==> src/rtl/frame_sequencer.sv <==
// Selects which of four frame sources drives the registered VGA RGB output. Frame changes take effect only at frame boundaries.
// Define FRAME_SEQ_FADE_EN to add a fade-out/fade-in transition around each frame change.
module frame_sequencer #(
    parameter int H_ACTIVE    = 640,
    parameter int V_ACTIVE    = 480,
    parameter int NUM_FRAMES  = 4,
    parameter int FADE_STEPS  = 8,
    parameter int RESET_FRAME = 0
) (
    input  logic        i_clk,
    input  logic        i_rst,
    input  logic [9:0]  i_x,
    input  logic [8:0]  i_y,
    input  logic        i_frame_end,
    input  logic        i_req_valid,
    input  logic [1:0]  i_req_frame,
    output logic        o_req_ready,
    input  logic [23:0] i_rgb_0,
    input  logic [23:0] i_rgb_1,
    input  logic [23:0] i_rgb_2,
    input  logic [23:0] i_rgb_3,
    output logic [23:0] o_rgb,
    output logic [1:0]  o_frame_sel,
    output logic        o_busy
);

    localparam int FRAME_W = $clog2(NUM_FRAMES);
    localparam int SHIFT   = $clog2(FADE_STEPS);
    localparam int LVL_W   = SHIFT + 1;

    localparam logic [9:0]         H_LIM     = 10'(H_ACTIVE);
    localparam logic [8:0]         V_LIM     = 9'(V_ACTIVE);
    localparam logic [FRAME_W-1:0] RST_SEL   = FRAME_W'(RESET_FRAME);
    localparam logic [LVL_W-1:0]   LVL_FULL  = LVL_W'(FADE_STEPS);
    localparam logic [LVL_W-1:0]   LVL_ONE   = LVL_W'(1);

`ifdef FRAME_SEQ_FADE_EN
    typedef enum logic [1:0] {IDLE, FADE_OUT, FADE_IN} state_t;
    logic [LVL_W-1:0] level, level_d;
`else
    typedef enum logic [0:0] {IDLE, PEND} state_t;
    wire  [LVL_W-1:0] level = LVL_FULL;
`endif

    state_t             state, state_d;
    logic [FRAME_W-1:0] sel, sel_d;
    logic [FRAME_W-1:0] pend, pend_d;
    logic [23:0]        rgb_q;
    logic [23:0]        src_rgb;
    logic               blank;

    // Each 8-bit channel is scaled by level/FADE_STEPS with a 13-bit product.
    function automatic logic [23:0] scale(input logic [23:0] c, input logic [LVL_W-1:0] lvl);
        logic [12:0] prod;
        logic [23:0] res;
        res = '0;
        for (int k = 0; k < 3; k++) begin
            prod = 13'(c[8*k +: 8]) * 13'(lvl);
            res[8*k +: 8] = 8'(prod >> SHIFT);
        end
        return res;
    endfunction

    always_comb begin
        // NOTE: every always_comb output gets a default first so no path leaves it unassigned (no latch).
        state_d = state;
        sel_d   = sel;
        pend_d  = pend;
`ifdef FRAME_SEQ_FADE_EN
        level_d = level;
`endif
        unique case (state)
            IDLE: begin
                // A frame-end pulse arriving with the request is deliberately not consumed here.
                if (i_req_valid) begin
                    pend_d = i_req_frame;
`ifdef FRAME_SEQ_FADE_EN
                    if (i_req_frame != sel) state_d = FADE_OUT;
`else
                    if (i_req_frame != sel) state_d = PEND;
`endif
                end
            end
`ifdef FRAME_SEQ_FADE_EN
            FADE_OUT: begin
                if (i_frame_end) begin
                    level_d = level - LVL_ONE;
                    if (level == LVL_ONE) begin
                        sel_d   = pend;
                        state_d = FADE_IN;
                    end
                end
            end
            FADE_IN: begin
                if (i_frame_end) begin
                    level_d = level + LVL_ONE;
                    if (level + LVL_ONE == LVL_FULL) state_d = IDLE;
                end
            end
`else
            PEND: begin
                if (i_frame_end) begin
                    sel_d   = pend;
                    state_d = IDLE;
                end
            end
`endif
            default: state_d = IDLE;
        endcase
    end

    always_comb begin
        src_rgb = i_rgb_0;
        case (sel)
            2'd0:    src_rgb = i_rgb_0;
            2'd1:    src_rgb = i_rgb_1;
            2'd2:    src_rgb = i_rgb_2;
            default: src_rgb = i_rgb_3;
        endcase
        blank = (i_x >= H_LIM) || (i_y >= V_LIM);
    end

    always_ff @(posedge i_clk) begin
        // NOTE: sequential state uses non-blocking assignments so every register samples pre-edge values.
        if (i_rst) begin
            state <= IDLE;
            sel   <= RST_SEL;
            pend  <= RST_SEL;
            rgb_q <= '0;
`ifdef FRAME_SEQ_FADE_EN
            level <= LVL_FULL;
`endif
        end else begin
            state <= state_d;
            sel   <= sel_d;
            pend  <= pend_d;
            rgb_q <= blank ? 24'h0 : scale(src_rgb, level);
`ifdef FRAME_SEQ_FADE_EN
            level <= level_d;
`endif
        end
    end

    assign o_rgb       = rgb_q;
    assign o_frame_sel = sel;
    assign o_busy      = (state != IDLE);
    assign o_req_ready = (state == IDLE);

endmodule
==> config.mk <==
export PLATFORM = asap7
export DESIGN_NAME = frame_sequencer
export DESIGN_NICKNAME = d
export VERILOG_FILES = /design/src/rtl/frame_sequencer.sv
export SDC_FILE = /design/constraint.sdc
export NUM_CORES = 1
export LEC_CHECK = 0
export CAP_MARGIN = 20
export CORE_ASPECT_RATIO = 0.8
export CORE_UTILIZATION = 55
export CORNER = TC
export DETAILED_ROUTE_END_ITERATION = 16
export DONT_BUFFER_PORTS = 1
export GPL_TIMING_DRIVEN = 0
export PLACE_DENSITY = 0.7
export SLEW_MARGIN = 20
export SYNTH_ARGS = -nofsm -noshare
export SYNTH_HDL_FRONTEND = slang
export SYNTH_SLANG_ARGS = --single-unit
==> constraint.sdc <==
# times in ps, capacitances in fF
create_clock -name i_clk -period 242 [get_ports i_clk]
set_clock_uncertainty 15 [all_clocks]
set_input_delay 24.2 -clock i_clk [delete_from_list [all_inputs] [get_ports i_clk]]
set_output_delay 24.2 -clock i_clk [all_outputs]
set_load 0.5 [all_outputs]
Yosys cells after proc, flatten, opt, wreduce, memory -nomap -nowiden
Index checks and enable logic that the tools add are counted.
- register bits: 29
- logic and storage cells: 20
- output and inout port bits: 28
- input bits: 121
- bitwise gates (word level): 1
- $lt $le $gt $ge: 2
- multiplexer cells: 5
- equality and inequality tests: 3
- reductions and logical operators: 5
- operators by type and width (operator ; number):
    24-bit one-hot mux with 3 select lines ; 1
    10-bit >= comparator, second input constant ; 1
    9-bit >= comparator, second input constant ; 1
    2-bit AND reduction ; 2
    1-bit two-way mux ; 3
    2-bit by 1-bit equality test with 1-bit output, second input constant ; 1
    2-bit equality test, second input constant ; 1
    2-bit logical NOT ; 1
    2-bit != test ; 1
    1-bit one-hot mux with 2 select lines ; 1
    2-bit OR reduction ; 1
    1-bit logical OR ; 1
    1-bit NOT ; 1

Longest topological paths before layout
Gate-level depths: netlist of the first run.
- word-level depth: 4
- gate-level depth with buffers: 5
- gate-level depth less buffers: 3

Least setup slack after synthesis of the first run
OpenSTA, ideal clock, no wires.
- kind: reg-to-reg
- start: register sel[0], in the netlist o_frame_sel[0]
- end: register rgb_q[0], in the netlist o_rgb[0]
- stages on the path, launching flop included: 6
- arrival time: 159.7 ps
- data required time: 205.4 ps
- clock period less this slack: 196.3 ps
- path slack: 45.7 ps
- path through: DFFHQNx1 > BUFx6f > BUFx12f > NAND2x1 > OA211x2 > AOI211x1
- word-level cells in the longest chain between the ends: 2
- ends and longest elaborated chain (element ; line ; RTL):
    from (decl) ; 46 ; logic [FRAME_W-1:0] sel, sel_d;
    from (signal assigned) ; 135 ; sel <= sel_d;
    2-bit equality test, or another cell as far along ; 114 ; case (sel)
    24-bit one-hot mux with 3 select lines (*) ; 114 ;
    to (signal assigned) ; 137 ; rgb_q <= blank ? 24'h0 : scale(src_rgb, level);
    to (decl) ; 48 ; logic [23:0] rgb_q;
Every way passes the cells marked *; elsewhere a longest branch is shown, timed or not.
A chain may end at the register's enable or synchronous reset.

Worst setup path after layout of the first run
- start: register sel[0], in the netlist o_frame_sel[0]
- end: register rgb_q[20], in the netlist o_rgb[20]
The elaborated chain is that of the path after synthesis.

==> results of run 1 <==
==> logic make-up (layout without fill, tap and decap cells) <==
logic type	count (synthesis)	in the layout	synth area share (%)
compound gates	81	81	36.9
xor+xnor	2	2	1.10
buf+inv	72	222	16.5
flops	29	29	29.0
simple gates	55	55	16.6
==> layer usage <==
metal  global-route usage (%)  vias to the layer above  routed length (um)  part of all wire (%)
M1                          -                     1079                   -                     -
M2                       19.5                     1351                 242                    30
M3                       21.3                      184                 387                    48
M4                       6.36                       75                 103                    13
M5                       5.56                        0                  75                   9.3
M6                          0                        0                   0                     0
M7                          0                        -                   0                     0
==> worst paths after layout <==
kind         slack [ps]                          end                         from  depth (start not counted)
max                   4         o_rgb[20]$_SDFF_PP0_  o_frame_sel[0]$_SDFFE_PP0P_                          7
min                -0.1          o_rgb[3]$_SDFF_PP0_                   i_rgb_0[3]                          4
max reg2reg           4         o_rgb[20]$_SDFF_PP0_  o_frame_sel[0]$_SDFFE_PP0P_                          7
min reg2reg          66  o_frame_sel[1]$_SDFFE_PP0P_         pend[1]$_SDFFE_PP0P_                          2
==> cell usage in the layout, fill, tap and decap left out <==
master	Yosys	layout
BUFx6f	3	5
DFFHQNx1	29	29
NAND2x1	28	28
AOI21x1	25	25
XOR2x2	2	2
BUFx12f	4	4
INVx1	52	52
INVx2	1	1
AOI211x1	24	24
AND2x2	24	24
OA21x2	1	1
OR3x1	1	1
AND4x1	1	1
OA211x2	28	28
BUFx4f	1	1
INVx4	1	1
BUFx2	6	153
AO21x1	3	3
BUFx3	4	5
OR2x2	1	1
==> critical path, stage by stage, from the launching register on <==
cell      delay (ps)
DFFHQNx1          61
BUFx6f            28
BUFx12f           23
NAND2x1           10
BUFx2             18
OA211x2           34
BUFx2             20
AOI211x1          14
==> power by group through the flow <==
stage,Sequential [uW],Clock [uW],Combinational [uW]
4_1_cts,159,79.7,135
6_report,159,79.0,151
3_3_place_gp,165,0,96.5
3_5_place_dp,165,0,96.9
2_1_floorplan,164,0,88.7
5_1_grt,159,82.8,157
==> state kept, by name, indices dropped and copies added (netlist names) <==
register / count
pend: 2
o_frame_sel: 2
o_busy: 1
o_rgb: 24
==> stage by stage <==
stage                     utilization, %  instance area, um^2  worst slack (ps)  TNS [ps]  hold slack, ps
after floorplan                        -                 29.2              45.7         0            3.91
after global placement              60.6                 30.5              34.8         0            4.15
after detailed placement            60.6                 30.5              34.8         0            4.53
after CTS                           76.4                 38.4              4.35         0           -19.6
after global routing                82.7                 41.6             -1.68     -2.04           0.163
final                               82.7                 41.6              4.34         0          -0.119
==> repair_timing <==
action | 4_1_cts | 5_1_grt
setup buffers | 0 | 2
endpoints found under the setup margin | 0 | 13
gates resized for setup | 0 | 1
hold buffers | 101 | 40
endpoints found under the hold margin | 29 | 22
==> final cells by class <==
cell class	instances	area [um^2]	share of cell area, %
Sequential cell	29	8.46	20.3
Clock buffer	7	0.554	1.33
Tap cell	46	1.34	3.22
Timing Repair Buffer	143	10.5	25.3
Inverter	54	2.42	5.82
Buffer	18	2.42	5.82
Multi-Input combinational cell	138	15.9	38.2
==> reports/results.tsv, run 1 <==
metric	value	unit
Final GP Congestion	0.535	
switch share	29.5	%
# rows	23	
post-layout power	389	uW
Placed Cells incl. Taps	285	
vias in the first global route	2663	
syn nets	360	
Overflow after GRT	0	
Iteration-0 DRC Markers	48	
Yosys reg bits	29	
Finished Layout Cells	435	
Final Max Slew Viols	0	
maximum vdd drop	0.00445	V
nets	510	
Net Switching	115	uW
DR WL/cell	1.86	um
CP endpoint kind	flip-flop	
status	complete, but fails checks	
All-Layer GR Usage	10.7	%
Min Hold Slack	-0.119	ps
Crit Path Class	flip-flop to flip-flop	
Slew headroom	83.3	%
Int Pwr	274	uW
Fmax	4210	MHz
Hold Violations, Final	1	
largest net degree at the start of global routing	11	
HPWL after DPL	508	um
Synth Cell Area	29.2	um^2
Fillers	239	
worst endpoint data arrival time	257	ps
PD cells	9350	nW/um^2
DRC viols	0	
TritonCTS Buffers	5	
max cap viols	0	
failing checks	negative hold slack	
Worst-Skew Late Latency	48	ps
Top Ports	149	
H-tree Lvls	2	
CTS tree	built	
share of Yosys cell area claimed by the top area cell type	29.0	%
drt first pass iters	3	
top-count cell post-synth	INVx1	
Synth top cells by count	52 x INVx1, 29 x DFFHQNx1, 28 x NAND2x1, 28 x OA211x2, 25 x AOI21x1	
area leader, netlist	DFFHQNx1	
vias per std cell	6.18	
port buffer count	0	
Core Region	50.3	um^2
register area share after synthesis	29.0	%
Slew @ Worst Pin	53.5	ps
fraction of layout cells with a size suffix above 1	58.1	%
Primary FF master, synth	DFFHQNx1	
Initial Util	58.0	%
Die Wd	10.1	um
Ys Warns	1	
crit start category	flip-flop	
Mapped Cells	239	
Distinct cells, synth	20	
Comb power frac	38.8	%
ys async rst share	0	%
Ant. Diodes	0	
Total Die Area	86.3	um^2
leak pwr	0.0345	uW
Tcrit/Tclk final	98.2	%
Crit Path Max Fanout	9	
ANT nets after route	0	
Final Critical Period	238	ps
top cells by area, synth	DFFHQNx1 29%, AOI211x1 14%, OA211x2 11%	
Finish-stage setup viols	0	
sequential share of power	40.9	%
Mean Syn Cell Area	0.122	um^2
clock power share	20.3	%
drt total wl	808	um
Critical Path RT	261	ps
first-pass GRT wire length	1140	um
Die Y	8.51	um
via count	2689	
clock tree sinks	29	
clock root cell	BUFx2	
worst hold path type	primary input to flip-flop	
Clock Path Buffers	2	
Clock transition at path regs	27	ps
synth-to-layout area growth	42.6	%
Power figures use the tool's default switching activity.
==> inputs of run 2 (changes only) <==
--- a/config.mk
+++ b/config.mk
@@ -9,6 +9,7 @@
 export CORE_ASPECT_RATIO = 0.8
 export CORE_UTILIZATION = 55
 export CORNER = TC
+export CTS_BUF_LIST = BUFx4_ASAP7_75t_R BUFx8_ASAP7_75t_R
 export DETAILED_ROUTE_END_ITERATION = 16
 export DONT_BUFFER_PORTS = 1
 export GPL_TIMING_DRIVEN = 0
==> constraint.sdc (replaced) <==
# times in ps, capacitances in fF
create_clock -name i_clk -period 288 [get_ports i_clk]
set_clock_uncertainty 15 [all_clocks]
set_input_delay 28.8 -clock i_clk [delete_from_list [all_inputs] [get_ports i_clk]]
set_output_delay 28.8 -clock i_clk [all_outputs]
set_load 1 [all_outputs]
==> reports/results.tsv, run 2 (synthesis gave the netlist of run 1 again) <==
metric	value	unit	change
number of setup buffers added after CTS	0		unchanged
port buffer count	0		unchanged
Worst-Skew Late Latency	52	ps	was 48 ps
Final GP Congestion	0.535		unchanged
clock power share	26.2	%	was 20.3%
clock root cell	BUFx4		was BUFx2
clock tree sinks	29		unchanged
Cell Chain, Critical Path	BUFx6f, INVx4, BUFx4f, AOI21x1, BUFx2, AOI211x1, BUFx2		was BUFx6f, BUFx12f, NAND2x1, BUFx2, OA211x2, BUFx2, AOI211x1
CP endpoint kind	flip-flop		unchanged
Final Critical Period	243	ps	was 238 ps
M4 Usage GRT	6.41	%	was 6.36%
first-pass GRT wire length	1100	um	was 1140 um
# rows	23		unchanged
vias in the first global route	2591		was 2663
Die Y	8.51	um	unchanged
HPWL after DPL	508	um	unchanged
All-Layer GR Usage	10.4	%	was 10.7%
Clock transition at path regs	19	ps	was 27 ps
Crit Path Max Fanout	10		was 9
M2 WL	213	um	was 242 um
Ant. Diodes	0		unchanged
Critical Path RT	315	ps	was 261 ps
Slew @ Worst Pin	51.3	ps	was 53.5 ps
Crit. Startpoint	o_frame_sel[0]$_SDFFE_PP0P_		unchanged
CP dominant cell by count	BUFx2		unchanged
status	finished, final reports clean		was complete, but fails checks
Int Pwr	242	uW	was 274 uW
nets	457		was 510
maximum vdd drop	0.00429	V	was 0.00445 V
ANT nets after route	0		unchanged
Net Switching	91.9	uW	was 115 uW
sequential share of power	40.2	%	was 40.9%
H-tree Lvls	2		unchanged
Total Die Area	86.3	um^2	unchanged
vias per std cell	6.25		was 6.18
leading cell type in the layout, fill and taps excluded	BUFx2		unchanged
DR WL/cell	1.86	um	about the same
Iteration-0 DRC Markers	27		was 48
Tcrit/Tclk final	84.3	%	was 98.2%
via count	2386		was 2689
Clock Path Buffers	2		unchanged
Comb power frac	33.6	%	was 38.8%
DRC viols	0		unchanged
drt total wl	712	um	was 808 um
Initial Util	58.0	%	unchanged
Placed Cells incl. Taps	285		unchanged
Fmax	4120	MHz	was 4210 MHz
crit start category	flip-flop		unchanged
CTS tree	built		unchanged
worst hold path type	primary input to flip-flop		unchanged
PD cells	8820	nW/um^2	was 9350 nW/um^2
max reg flops	24		unchanged
drt first pass iters	2		was 3
switch share	27.5	%	was 29.5%
M3 GRT Util	20.9	%	was 21.3%
Top Ports	149		unchanged
Overflow after GRT	0		unchanged
M3 wire len	312	um	was 387 um
synth-to-layout area growth	29.8	%	was 42.6%
Slew headroom	84.0	%	was 83.3%
Crit-path slowest cell	DFFHQNx1		unchanged
worst endpoint data arrival time	270	ps	was 257 ps
M2 GRT Util	18.0	%	was 19.5%
Finished Layout Cells	382		was 435
TritonCTS Buffers	5		unchanged
most used cells in the layout excluding fill and tap cells	96 x BUFx2, 52 x INVx1, 29 x DFFHQNx1		was 153 x BUFx2, 52 x INVx1, 29 x DFFHQNx1
Worst Reg-to-Reg Cells	7		unchanged
routed wl M4	107	um	was 103 um
Die Wd	10.1	um	unchanged
CP max stage delay	57	ps	was 61 ps
largest net degree at the start of global routing	11		unchanged
Final Max Slew Viols	0		unchanged
Crit Path Class	flip-flop to flip-flop		unchanged
Hold Violations, Final	0		was 1
cts repair resizes	0		unchanged
Worst R2R End	o_rgb[0]$_SDFF_PP0_		was o_rgb[20]$_SDFF_PP0_
fraction of layout cells with a size suffix above 1	51.5	%	was 58.1%
Fillers	276		was 239
max cap viols	0		unchanged
Top Usage Layer GRT	M3		unchanged
worst setup path endpoint	o_rgb[0]$_SDFF_PP0_		was o_rgb[20]$_SDFF_PP0_
Critical R2R Launch	o_frame_sel[0]$_SDFFE_PP0P_		unchanged
leak pwr	0.0310	uW	was 0.0345 uW
Post-Route Setup TNS	0	ps	unchanged
Core Region	50.3	um^2	unchanged
RSZ-0062 raised after global routing	no		
Finish-stage setup viols	0		unchanged
FF-to-FF setup slack	45	ps	was 4 ps
run 2: changes by cell type in the layout (fill, tap and decap cells not counted):
cell and delta:
BUFx2 -57, BUFx4 +6, BUFx6f -2, BUFx8 +1, BUFx3 -1
run 2: final cells by class:
class	instances	area [um^2]	area share, %
Inverter	54	2.42	6.39
Sequential cell	29	8.46	22.3
Buffer	18	2.39	6.32
Clock buffer	7	0.787	2.08
Timing Repair Buffer	90	6.56	17.3
Multi-Input combinational cell	138	15.9	42.0
Tap cell	46	1.34	3.54
run 2: metrics by stage:
stage	hold slack, ps	power (uW)	utilization (%)	setup WS [ps]	instance area [um^2]
6_report	0.350	334	75.2	45.2	37.8
2_1_floorplan	8.51	214	-	91.7	29.2
5_1_grt	0.133	344	75.2	35.6	37.8
3_3_place_gp	8.75	221	60.6	80.8	30.5
3_5_place_dp	9.13	222	60.6	80.8	30.5
4_1_cts	0.00402	334	75.1	47.3	37.8
run 2: timing repair:
item,CTS,global route
endpoints found under the hold margin,29,1
endpoints found under the setup margin,0,0
hold buffers,89,1
run 2: how the worst min path moves through the flow:
stage / start / end / slack (ps) / depth (start not counted)
CTS: i_rgb_1[21] / o_rgb[21]$_SDFF_PP0_ / 0.004 / 4
global placement: i_rst / o_busy$_SDFF_PP0_ / 9 / 1
floorplan: i_rst / o_busy$_SDFF_PP0_ / 9 / 1
detailed placement: i_rst / o_busy$_SDFF_PP0_ / 9 / 1
global route: i_rgb_0[18] / o_rgb[18]$_SDFF_PP0_ / 0.1 / 4
finish: i_rgb_1[21] / o_rgb[21]$_SDFF_PP0_ / 0.3 / 4
run 2: metal layers:
layer	up-vias	part of all wire, %
M6	0	0
M4	75	15
M2	1146	30
M7	-	0
M5	0	11
M1	973	-
M3	192	44
run 2: worst max-delay path, delay by kind of cell (launching register included):
| kind | cells | cell delay [ps] |
|---|---|---|
| buffers and inverters | 5 | 124 |
| DFF | 1 | 57 |
| AOI/OAI and AO/OA | 2 | 30 |
run 2: power by group through the flow:
stage               registers [uW]  logic, uW  clock network (uW)
detailed placement             138       83.1                   0
floorplan                      138       76.1                   0
global route                   134        118                91.7
global placement               138       82.7                   0
CTS                            134        111                88.3
finish                         134        112                87.5
